<file path="config.mk">
export PLATFORM = ihp-sg13g2
export DESIGN_NAME = multicycle_control
export DESIGN_NICKNAME = d
export VERILOG_FILES = /design/src/rtl/multicycle_control.sv
export SDC_FILE = /design/constraint.sdc
export NUM_CORES = 1
export LEC_CHECK = 0
export BUFFER_PORTS_ARGS = -buffer_cell sg13g2_buf_2
export CAP_MARGIN = 20
export CORE_MARGIN = 20
export CORE_UTILIZATION = 44
export DETAILED_ROUTE_END_ITERATION = 10
export PLACE_DENSITY = 0.74
export SETUP_SLACK_MARGIN = 0.5
export SLEW_MARGIN = 20
export SYNTH_ARGS = -nofsm -noshare
export SYNTH_HDL_FRONTEND = slang
export SYNTH_SLANG_ARGS = --single-unit
</file>
<file path="constraint.sdc">
create_clock -name Clk -period 1.3 [get_ports Clk]
set_input_delay 0.26 -clock Clk [delete_from_list [all_inputs] [get_ports Clk]]
set_output_delay 0.26 -clock Clk [all_outputs]
set_load 0.02 [all_outputs]
</file>
<file path="src/rtl/multicycle_control.sv">
`timescale 1ns/1ps
`default_nettype none
// ==== multicycle_control : FETCH/DECODE/EXEC/MEM/WB/HALT opcode sequencer ====
// ==== registered datapath strobes, data-memory req/ack with timeout | rev 1.0 ==
module multicycle_control #(
    parameter int OPWIDTH     = 3,
    parameter int MCODEBITS   = 5,
    parameter int HHBITS      = 2,
    parameter int MEM_TIMEOUT = 15
) (
    input  logic                 Clk,
    input  logic                 Reset,
    input  logic [MCODEBITS-1:0] instr,
    input  logic                 instr_valid,
    output logic                 instr_ready,
    input  logic                 mem_ack,
    output logic                 mem_req,
    output logic                 pc_en,
    output logic                 RegWrite,
    output logic                 MemWrite,
    output logic                 MemtoReg,
    output logic                 ALUSrc,
    output logic                 Branch,
    output logic [HHBITS-1:0]    How_high,
    output logic [OPWIDTH-1:0]   ALUOp,
    output logic                 halted,
    output logic                 timeout_err
);

    localparam int                   C_CNTW     = $clog2(MEM_TIMEOUT + 1);
    localparam logic [C_CNTW-1:0]    C_CNT_LAST = C_CNTW'(MEM_TIMEOUT - 1);
    localparam logic [C_CNTW-1:0]    C_CNT_MAX  = C_CNTW'(MEM_TIMEOUT);
    localparam logic [MCODEBITS-1:0] C_OP_STORE = MCODEBITS'(0);
    localparam logic [MCODEBITS-1:0] C_OP_ADD   = MCODEBITS'(1);
    localparam logic [MCODEBITS-1:0] C_OP_LOAD  = MCODEBITS'(2);
    localparam logic [MCODEBITS-1:0] C_OP_HALT  = {3'b110, {(MCODEBITS-3){1'b1}}};

    typedef enum logic [2:0] {
        S_FETCH  = 3'd0,
        S_DECODE = 3'd1,
        S_EXEC   = 3'd2,
        S_MEM    = 3'd3,
        S_WB     = 3'd4,
        S_HALT   = 3'd5
    } state_t;

    state_t               r_state;
    logic [MCODEBITS-1:0] r_op;
    logic [C_CNTW-1:0]    r_cnt;
    logic                 r_instr_ready;
    logic                 r_mem_req;
    logic                 r_pc_en;
    logic                 r_reg_write;
    logic                 r_mem_write;
    logic                 r_mem_to_reg;
    logic                 r_alu_src;
    logic                 r_branch;
    logic [HHBITS-1:0]    r_how_high;
    logic [OPWIDTH-1:0]   r_alu_op;
    logic                 r_halted;
    logic                 r_timeout_err;

    logic [1:0]           w_top2;
    logic [2:0]           w_top3;
    logic                 w_is_store;
    logic                 w_is_load;
    logic                 w_is_mem;
    logic                 w_is_alu;
    logic                 w_is_branch;
    logic                 w_is_halt;
    logic                 w_is_nop;
    logic [OPWIDTH-1:0]   w_alu_op;
    logic                 w_alu_src;
    logic                 w_mem_to_reg;
    logic                 w_branch;
    logic [HHBITS-1:0]    w_how_high;

    assign w_top2      = r_op[MCODEBITS-1 -: 2];
    assign w_top3      = r_op[MCODEBITS-1 -: 3];
    assign w_is_store  = (r_op == C_OP_STORE);
    assign w_is_load   = (r_op == C_OP_LOAD);
    assign w_is_mem    = w_is_store | w_is_load;
    assign w_is_alu    = (r_op == C_OP_ADD) | (w_top2 == 2'b01) | (w_top2 == 2'b10);
    assign w_is_branch = (w_top3 == 3'b111);
    assign w_is_halt   = (r_op == C_OP_HALT);
    assign w_is_nop    = ~(w_is_mem | w_is_alu | w_is_branch | w_is_halt);

    // Non-ALU opcodes leave the ALU in pass-through so the address path sees a+0.
    always_comb begin
        w_alu_op     = '1;
        w_alu_src    = 1'b0;
        w_mem_to_reg = w_is_load;
        w_branch     = w_is_branch;
        w_how_high   = '0;
        if (r_op == C_OP_ADD) begin
            w_alu_op = '0;
        end else if (w_is_alu) begin
            w_alu_op  = r_op[OPWIDTH-1:0];
            w_alu_src = (w_top2 == 2'b10);
        end
        if (w_is_branch) begin
            w_how_high = r_op[HHBITS-1:0];
        end
    end

    always_ff @(posedge Clk or negedge Reset) begin
        if (!Reset) begin
            r_state       <= S_FETCH;
            r_op          <= '0;
            r_cnt         <= '0;
            r_instr_ready <= 1'b0;
            r_mem_req     <= 1'b0;
            r_pc_en       <= 1'b0;
            r_reg_write   <= 1'b0;
            r_mem_write   <= 1'b0;
            r_mem_to_reg  <= 1'b0;
            r_alu_src     <= 1'b0;
            r_branch      <= 1'b0;
            r_how_high    <= '0;
            r_alu_op      <= '1;
            r_halted      <= 1'b0;
            r_timeout_err <= 1'b0;
        end else begin
            r_pc_en     <= 1'b0;
            r_reg_write <= 1'b0;
            case (r_state)
                S_FETCH: begin
                    if (r_instr_ready && instr_valid) begin
                        r_op          <= instr;
                        r_instr_ready <= 1'b0;
                        r_state       <= S_DECODE;
                    end else begin
                        r_instr_ready <= 1'b1;
                    end
                end
                S_DECODE: begin
                    r_alu_op     <= w_alu_op;
                    r_alu_src    <= w_alu_src;
                    r_mem_to_reg <= w_mem_to_reg;
                    r_branch     <= w_branch;
                    r_how_high   <= w_how_high;
                    // Branch/NOP strobe pc_en during EXEC, so it is armed here.
                    r_pc_en      <= w_is_branch | w_is_nop;
                    r_state      <= S_EXEC;
                end
                S_EXEC: begin
                    if (w_is_mem) begin
                        r_mem_req   <= 1'b1;
                        r_mem_write <= w_is_store;
                        r_cnt       <= '0;
                        r_state     <= S_MEM;
                    end else if (w_is_halt) begin
                        r_halted <= 1'b1;
                        r_state  <= S_HALT;
                    end else if (w_is_alu) begin
                        r_reg_write <= 1'b1;
                        r_pc_en     <= 1'b1;
                        r_state     <= S_WB;
                    end else begin
                        r_instr_ready <= 1'b1;
                        r_state       <= S_FETCH;
                    end
                end
                S_MEM: begin
                    if (mem_ack) begin
                        r_mem_req   <= 1'b0;
                        r_mem_write <= 1'b0;
                        r_pc_en     <= 1'b1;
                        if (w_is_store) begin
                            r_instr_ready <= 1'b1;
                            r_state       <= S_FETCH;
                        end else begin
                            r_reg_write <= 1'b1;
                            r_state     <= S_WB;
                        end
                    end else if (r_cnt == C_CNT_LAST) begin
                        r_timeout_err <= 1'b1;
                        r_mem_req     <= 1'b0;
                        r_mem_write   <= 1'b0;
                        r_cnt         <= C_CNT_MAX;
                        r_instr_ready <= 1'b1;
                        r_state       <= S_FETCH;
                    end else if (r_cnt != C_CNT_MAX) begin
                        r_cnt <= r_cnt + C_CNTW'(1);
                    end
                end
                S_WB: begin
                    r_instr_ready <= 1'b1;
                    r_state       <= S_FETCH;
                end
                S_HALT: begin
                    r_state <= S_HALT;
                end
                default: begin
                    r_instr_ready <= 1'b0;
                    r_state       <= S_FETCH;
                end
            endcase
        end
    end

    assign instr_ready = r_instr_ready;
    assign mem_req     = r_mem_req;
    assign pc_en       = r_pc_en;
    assign RegWrite    = r_reg_write;
    assign MemWrite    = r_mem_write;
    assign MemtoReg    = r_mem_to_reg;
    assign ALUSrc      = r_alu_src;
    assign Branch      = r_branch;
    assign How_high    = r_how_high;
    assign ALUOp       = r_alu_op;
    assign halted      = r_halted;
    assign timeout_err = r_timeout_err;

endmodule
`default_nettype wire

</file>
==> results of run 1 <==
flip-flops by register name (all words and copies together), names as in the netlist:
name         flops
halted           1
MemWrite         1
Branch           1
r_state          3
pc_en            1
How_high         2
RegWrite         1
mem_req          1
r_op             5
instr_ready      1
MemtoReg         1
timeout_err      1
ALUOp            3
ALUSrc           1
r_cnt            4
kinds of logic (layout without fill, tap and decap cells):
kind of cell	count (synthesis)	after routing	share of synthesized area
AND/OR/NAND/NOR	54	54	0.202
multiplexers	7	7	0.0487
AO/OA/AOI/OAI	36	36	0.140
flip-flops	27	27	0.500
buffers and inverters	21	100	0.109
worst paths after layout:
kind,slack [ps],endpoint,start
worst max-delay path,210,instr_ready$_DFFE_PN0P_,r_op[0]$_DFFE_PN0P_
worst min-delay path,220,r_op[1]$_DFFE_PN0P_,instr[1]
worst max register to register,210,instr_ready$_DFFE_PN0P_,r_op[0]$_DFFE_PN0P_
worst min register to register,290,ALUSrc$_DFFE_PN0P_,ALUSrc$_DFFE_PN0P_
max in group asynchronous,750,ALUOp[0]$_DFFE_PN1P_,Reset
min in group asynchronous,260,halted$_DFFE_PN0P_,Reset
routing by layer:
metal / track usage / vias up / wire length (µm)
Metal5: 0 / - / 6
Metal4: 0 / 2 / 324
Metal3: 0.0861 / 61 / 2330
Metal2: 0.123 / 611 / 2740
Metal1: - / 687 / -
cell type report:
cell class	instances	area, µm²
multi-input cells	97	1100
fillers	279	2120
clock inverters	1	5.44
flip-flops and latches	27	1350
inverters	12	72.6
clock buffers	6	79.8
repair buffers	81	820
per-stage QoR:
| stage | utilization | total power, W | hold WS [ps] | setup WS, ps |
|---|---|---|---|---|
| floorplan | - | 0.00282 | 263 | 275 |
| global placement | 0.502 | 0.00281 | 270 | 223 |
| detailed placement | 0.502 | 0.00284 | 273 | 218 |
| CTS | 0.571 | 0.00340 | 217 | 302 |
| global route | 0.618 | 0.00390 | 216 | 175 |
| finish | 0.618 | 0.00371 | 219 | 213 |
cells in the mapped netlist (2+ instances only):
master and n:
a21o_1 6, a21oi_1 6, a221oi_1 2, a22oi_1 4, and2_1 2, buf_1 2
buf_16 2, buf_8 5, dfrbpq_1 27, inv_1 12, mux2_1 6, nand2_1 12
nand2b_1 6, nand3_1 4, nand3b_1 4, nand4_1 5, nor2_1 3, nor2b_1 3
nor3_1 5, nor4_2 2, o21ai_1 17, or2_1 2
critical path, delay by kind of cell, from the launching register on:
kind | cells | cell delay, ps
simple gates | 2 | 360
mux | 1 | 190
flops | 1 | 210
compound gates | 2 | 200
repair_timing:
item / CTS / global route
setup endpoints to repair: 28 / 35
resized for setup: 31 / 23
pin swaps: 8 / 12
setup buffers: 27 / 15
cloned: 0 / 0
power breakdown:
group          switching (W)  internal [W]
clock network       0.000182      0.000153
logic               0.000756      0.000830
registers           0.000166       0.00162
==> impl_metrics.tcl, run 1 <==
set metrics [dict create \
    worstMarginPinSlew_ps 226 \
    hold_class "input port to flop" \
    end_kind "flop" \
    htreeDepth 2 \
    insertion_delay_ps 200 \
    drv_fanout 0 \
    syn_area_um2 2650 \
    crit_type "flop to flop" \
    num-nets-final 233 \
    outcome "complete, no violations" \
    critical_path_peak_fanout 4 \
    grt_overflow 0 \
    required_ps 1380 \
    synthTopCellsByArea "dfrbpq_1 (50%), o21ai_1 (5.8%), buf_8 (4.5%), mux2_1 (4.1%), buf_16 (3.4%)" \
    syn_inst 145 \
    reg2reg_depth 5 \
    nWellTaps 0 \
    cts_buffers 5 \
    max-clock-path-buffers 2 \
    finalInstanceArea_um2 3430 \
    rows 19 \
    start_kind "flop" \
    most-common-layout-cells "buf_1 (40), buf_2 (30), dfrbpq_2 (17), o21ai_1 (17)" \
    synth.top_cell.area_share 0.500 \
    root_buffer "buf_4" \
    tns_ps 0 \
    mostFrequentLayoutCell "buf_1" \
    ys_types 30 \
    ys_ff_latch 27 \
    grt_max_degree 9 \
    yosys_warnings 1 \
    grt_pass1_vias 1304 \
    io_pins 24 \
    syn_nets 154 \
    cp.arrival_ps 1170 \
    syn2layout_area_growth_pct 29.6 \
    grt_pass1_wl_um 7880 \
    dpl.hpwl_um 3320 \
    post_drt_wl_per_cell_um 24.1 \
    core_um2 5550 \
    critPathMaxStageDelay_ps 210 \
    drt_iter0_markers 71 \
    final_cell_count_no_fill 224 \
    cts.sinks 27 \
    ir_drop_mv 9.55 \
    drt_pass1_iterations 4 \
    ant_nets 0 \
    finalMaxSlewViolations 0 \
    hold_viol 0 \
    cts_hold_buf 0 \
    dp.cells 175 \
    slew_headroom 0.910 \
    finClkSkew_ps 4.71 \
    drc 0 \
    syn_area_per_cell_um2 18.3 \
    die_h_um 118 \
    leakagePower_nw 159 \
    path_clk_slew_ps 50 \
    final-setup-viol-count 0 \
    routed_wl_um 5400 \
    diodes 0 \
    rsz0062_at_grt "yes" \
    holdPathStages 3 \
    grt.total_usage 0.0512 \
    die_w_um 118 \
    start_util 0.477 \
    gp_congestion 0.484 \
    cts_tree "built" \
    synth_area_leader_cell "dfrbpq_1" \
    final.period_utilization 0.836 \
    die-area_um2 13800 \
    cp_slowest_cell "dfrbpq_2" \
    min_period_ps 1090 \
    synth_ff_type "dfrbpq_1" \
    drv_cap 0 \
    via_per_inst 6.08 \
    dr_total_vias 1361 \
    p_per_area_nw_per_um2 1080 \
    crit_chain "nor4_2, a221oi_1, o21ai_1, nand4_1, mux2_1" \
    fmaxAchievable_mhz 920 \
    place_area_um2 2790 \
    drive_gt1_frac 0.406 \
    seq_area_frac_synth 0.500 \
    io_buffers 23 \
    antenna_found_initial 0 \
]
(Power assumes the default switching activity.)
==> inputs of run 2 (changes only) <==
clock period = 1.1 ns   (was 1.3 ns; I/O delays follow)
==> run 2 against run 1 <==
  * Sequential share of layout area is 1.8 points lower
  * Register-to-register slack worse by 180 ps
  * Setup slack worse by 180 ps
  * Wire length is 0.50% higher
  * Non-clock buffer count is 11 higher
  * Die area stayed put
  * Core utilization is 3.1 points higher
  * Total power is 24% higher
  * Fmax is 1.8% higher
  * Clock power is 20% higher
  * Combinational power is 27% higher
  * Critical endpoint unchanged
  * Largest power group unchanged
==> impl_metrics.tcl, run 2 (same netlist as run 1, synthesis figures left out) <==
set metrics [dict create \
    cts_buffers 5 \
    p_per_area_nw_per_um2 1270 \
    reg2reg_depth 6 \
    leakagePower_nw 150 \
    io_buffers 23 \
    hold_class "input port to flop" \
    dpl.hpwl_um 3640 \
    slew_headroom 0.913 \
    grt_pass1_vias 1292 \
    most-common-layout-cells "buf_1 (56), buf_2 (22), dfrbpq_2 (20), o21ai_1 (17), buf_8 (16)" \
    largest_reg_flops 5 \
    num-nets-final 244 \
    start_kind "flop" \
    dr_total_vias 1370 \
    place_area_um2 2840 \
    cp-endpoint "instr_ready$_DFFE_PN0P_" \
    via_per_inst 5.81 \
    diodes 0 \
    max_flop_register "r_op" \
    cp-startpoint "r_op[3]$_DFFE_PN0P_" \
    min_period_ps 1070 \
    syn2layout_area_growth_pct 36.2 \
    drt_pass1_iterations 4 \
    drv_fanout 0 \
    cts.sinks 27 \
    die_h_um 118 \
    crit_type "flop to flop" \
    drv_cap 0 \
    metal3WireLength_um 2280 \
    ir_drop_mv 9.33 \
    num-fill-cells 277 \
    fmaxAchievable_mhz 937 \
    metal4_length_um 238 \
    nWellTaps 0 \
    multi_input_area_um2 1110 \
    post_drt_wl_per_cell_um 23.0 \
    worstReg2RegEnd "instr_ready$_DFFE_PN0P_" \
    grt.total_usage 0.0537 \
    register_area_um2 1360 \
    ant_nets 0 \
    reg_top3 "r_op (5), r_cnt (4)" \
    finalMaxSlewViolations 0 \
    start_util 0.477 \
    critical_path_peak_fanout 6 \
    reg2reg_from "r_op[3]$_DFFE_PN0P_" \
    die-area_um2 13800 \
    hold_viol 0 \
    end_kind "flop" \
    final.period_utilization 0.970 \
    outcome "complete, no violations" \
    grt_pass1_wl_um 8140 \
    final-setup-viol-count 0 \
    drc 0 \
    dp_slack_ps 52.0 \
    antenna_found_initial 0 \
    mostFrequentLayoutCell "buf_1" \
    finalInstanceArea_um2 3610 \
    io_pins 24 \
    r2r_slack_ps 30 \
    required_ps 1180 \
    drive_gt1_frac 0.394 \
    metal2Wirelength_um 2910 \
    final_util 0.650 \
    worstMarginPinSlew_ps 217 \
    die_w_um 118 \
    root_buffer "buf_4" \
    rsz0062_at_grt "yes" \
    path_clk_slew_ps 50 \
    routed_wl_um 5430 \
    grt_overflow 0 \
    core_um2 5550 \
    drt_iter0_markers 100 \
    cp.arrival_ps 1150 \
    cts_tree "built" \
    gp_congestion 0.491 \
    max-clock-path-buffers 2 \
    grt_max_degree 9 \
    insertion_delay_ps 200 \
    rows 19 \
    htreeDepth 2 \
    setup_ws_ps 32.9 \
    finClkSkew_ps 4.52 \
]
run 2: worst max-delay path, cell delays in order, from the launching register on:
cell	delay (ps)
dfrbpq_2	220
buf_1	80
nor3_1	140
nor2b_1	60
or4_2	200
nand4_1	80
mux2_1	170
run 2: layer usage:
| layer | GRT usage | share of wire | vias up |
|---|---|---|---|
| Metal1 | - | - | 705 |
| Metal2 | 0.145 | 0.54 | 615 |
| Metal3 | 0.0771 | 0.42 | 50 |
| Metal4 | 0.00137 | 0.044 | 0 |
| Metal5 | 0 | 0 | - |
run 2: final cells by class:
class,instances,area share
inverter,12,0.0206
timing repair buffer,92,0.269
multi-input combinational,97,0.308
clock inverter,1,0.00151
clock buffer,7,0.0242
sequential,27,0.377
run 2: worst min path at each step:
stage | depth (start not counted) | endpoint | slack [ps] | startpoint
after global routing | 3 | r_op[1]$_DFFE_PN0P_ | 190 | instr[1]
after CTS | 3 | r_op[1]$_DFFE_PN0P_ | 180 | instr[1]
after global placement | 2 | ALUSrc$_DFFE_PN0P_ | 270 | ALUSrc$_DFFE_PN0P_
after floorplan | 2 | ALUOp[0]$_DFFE_PN1P_ | 260 | ALUOp[0]$_DFFE_PN1P_
final | 3 | r_op[1]$_DFFE_PN0P_ | 200 | instr[1]
after detailed placement | 1 | halted$_DFFE_PN0P_ | 270 | halted$_DFFE_PN0P_
run 2: timing repair:
item                       in CTS  in global routing
hold buffers                    0                  0
setup buffers                  27                 20
pin swaps                      10                 12
resized for setup              45                 10
setup endpoints to repair      42                 42
run 2: report_power, final:
group / internal (W) / total [W] / switching, W
Sequential: 0.00193 / 0.00217 / 0.000240
Clock: 0.000191 / 0.000403 / 0.000211
Combinational: 0.00113 / 0.00202 / 0.000897
run 2: through the flow:
step	instances	power (W)	hold WS [ps]	setup TNS (ps)
finish	236	0.00460	196	0
global route	236	0.00483	186	-16.8
CTS	216	0.00438	182	0
detailed placement	181	0.00342	273	0
global placement	181	0.00336	270	0
floorplan	145	0.00335	263	0
==> inputs of run 3 (changes only) <==
CORE_UTILIZATION = 56   (was 44)
PLACE_DENSITY = 0.89   (was 0.74)
==> run 3 against run 2 <==
  * The flow now finishes with violations (negative setup slack)
  * Global-route usage grew 1.6 points
  * Critical endpoint is now r_state[2]$_DFFE_PN0P_
  * Fmax shrank 5.1%
  * Die area shrank 14%
  * Largest power group is now combinational logic
  * Hold slack lost 35 ps
  * Sequential share of layout area shrank 0.59 points
  * Design area grew 1.3%
  * Clock power shrank 20%
  * Non-clock buffer count shrank 3
  * Critical path depth grew 2
  * Highest routed layer is now Metal5
==> impl_metrics.tcl, run 3 (same netlist as run 1, synthesis figures left out) <==
set metrics [dict create \
    outcome "finished, violations left" \
    violations "negative setup slack" \
    critical_path_peak_fanout 5 \
    gp_congestion 0.497 \
    hold_class "input port to flop" \
    start_kind "flop" \
    register_area_um2 1360 \
    max_flop_register "r_op" \
    ant_nets 0 \
    nWellTaps 0 \
    required_ps 1200 \
    cts_tree "built" \
    largest_reg_flops 5 \
    dpl.hpwl_um 3570 \
    num-fill-cells 142 \
    insertion_delay_ps 210 \
    finalMaxSlewViolations 0 \
    cp.arrival_ps 1220 \
    syn2layout_area_growth_pct 38.0 \
    antenna_found_initial 0 \
    dp.cells 180 \
    crit_type "flop to flop" \
    final.period_utilization 1.02 \
    tns_ps -37.7 \
    die-area_um2 11800 \
    setup_ws_ps -24.8 \
    die_h_um 109 \
    core_um2 4380 \
    finClkSkew_ps 19.2 \
    path_clk_slew_ps 90 \
    final-setup-viol-count 2 \
    end_kind "flop" \
    drive_gt1_frac 0.408 \
    via_per_inst 6.27 \
    fmaxAchievable_mhz 889 \
    slew_headroom 0.903 \
    rsz0062_at_grt "yes" \
    worstMarginPinSlew_ps 244 \
    drv_fanout 0 \
    routed_wl_um 6300 \
    io_pins 24 \
    reg_top3 "r_op (5), r_cnt (4)" \
    metal2Wirelength_um 3230 \
    multi_input_area_um2 1120 \
    cts.sinks 27 \
    mostFrequentLayoutCell "buf_1" \
    cts_hold_buf 0 \
    diodes 0 \
    drv_cap 0 \
    max-clock-path-buffers 2 \
    grt_overflow 0 \
    hold_viol 0 \
    grt_pass1_wl_um 9170 \
    start_util 0.604 \
    cts_buffers 5 \
    htreeDepth 2 \
    dr_total_vias 1461 \
    grt_max_degree 9 \
    num-nets-final 241 \
    grt_pass1_vias 1362 \
    drt_iter0_markers 179 \
    leakagePower_nw 84.0 \
    metal4_length_um 537 \
    die_w_um 109 \
    final_cell_count_no_fill 233 \
    io_buffers 23 \
    metal3WireLength_um 2520 \
    drc 0 \
    min_period_ps 1120 \
    grt.total_usage 0.0699 \
    p_per_area_nw_per_um2 1300 \
    topRoutingLayerUsed "Metal5" \
    rows 17 \
    drt_pass1_iterations 4 \
    most-common-layout-cells "buf_1 (51), buf_2 (23), buf_8 (22), dfrbpq_2 (18), o21ai_1 (17)" \
    root_buffer "buf_2" \
    post_drt_wl_per_cell_um 27.0 \
    ir_drop_mv 9.34 \
]
==> run 3: repair_timing <==
item,CTS,global route
pin swaps,16,18
setup buffers,35,10
endpoints found under the setup margin,42,42
hold endpoints to repair,0,0
resized for setup,46,19
==> run 3: layout make-up <==
class	count	share of cell area
sequential	27	0.371
inverter	12	0.0214
timing repair buffer	89	0.284
clock inverter	1	0.00149
clock buffer	7	0.0164
multi-input combinational	97	0.306
==> run 3: per-layer routing <==
metal   track usage  vias up
Metal1            -      699
Metal2        0.189      677
Metal3        0.101       82
Metal4      0.00201        3
Metal5            0        -
==> run 3: path summary, 6_finish.rpt <==
path	start	endpoint	slack [ps]	cells after the start
max in group asynchronous	Reset	How_high[0]$_DFFE_PN0P_	530	2
worst max-delay path	r_op[3]$_DFFE_PN0P_	r_state[2]$_DFFE_PN0P_	-20	8
worst min register to register	r_cnt[3]$_DFFE_PN0P_	r_cnt[3]$_DFFE_PN0P_	330	2
worst min-delay path	instr[1]	r_op[1]$_DFFE_PN0P_	160	3
worst max register to register	r_op[3]$_DFFE_PN0P_	r_state[2]$_DFFE_PN0P_	-20	8
min in group asynchronous	Reset	timeout_err$_DFFE_PN0P_	240	1
==> run 3: critical path, stage by stage, from the launching register on <==
cell and delay, ps:
dfrbpq_2 230, buf_2 90, nor4_2 150, a221oi_1 120
o21ai_1 80, buf_1 100, buf_1 70, buf_2 90
nand3_1 80
==> run 3: stage by stage <==
step | power (W) | util | area, µm² | setup slack (ps) | hold slack, ps
floorplan | 0.00335 | - | 2750 | 75.5 | 263
global placement | 0.00333 | 0.647 | 2830 | 97.7 | 270
detailed placement | 0.00341 | 0.647 | 2830 | 32.7 | 275
CTS | 0.00436 | 0.791 | 3460 | 83.9 | 152
global route | 0.00496 | 0.834 | 3650 | -83.3 | 141
finish | 0.00474 | 0.834 | 3650 | -24.8 | 161
==> run 3: power breakdown <==
group	internal [W]	switching, W
Clock	0.000115	0.000208
Sequential	0.00191	0.000244
Combinational	0.00125	0.00101
Total	0.00328	0.00146
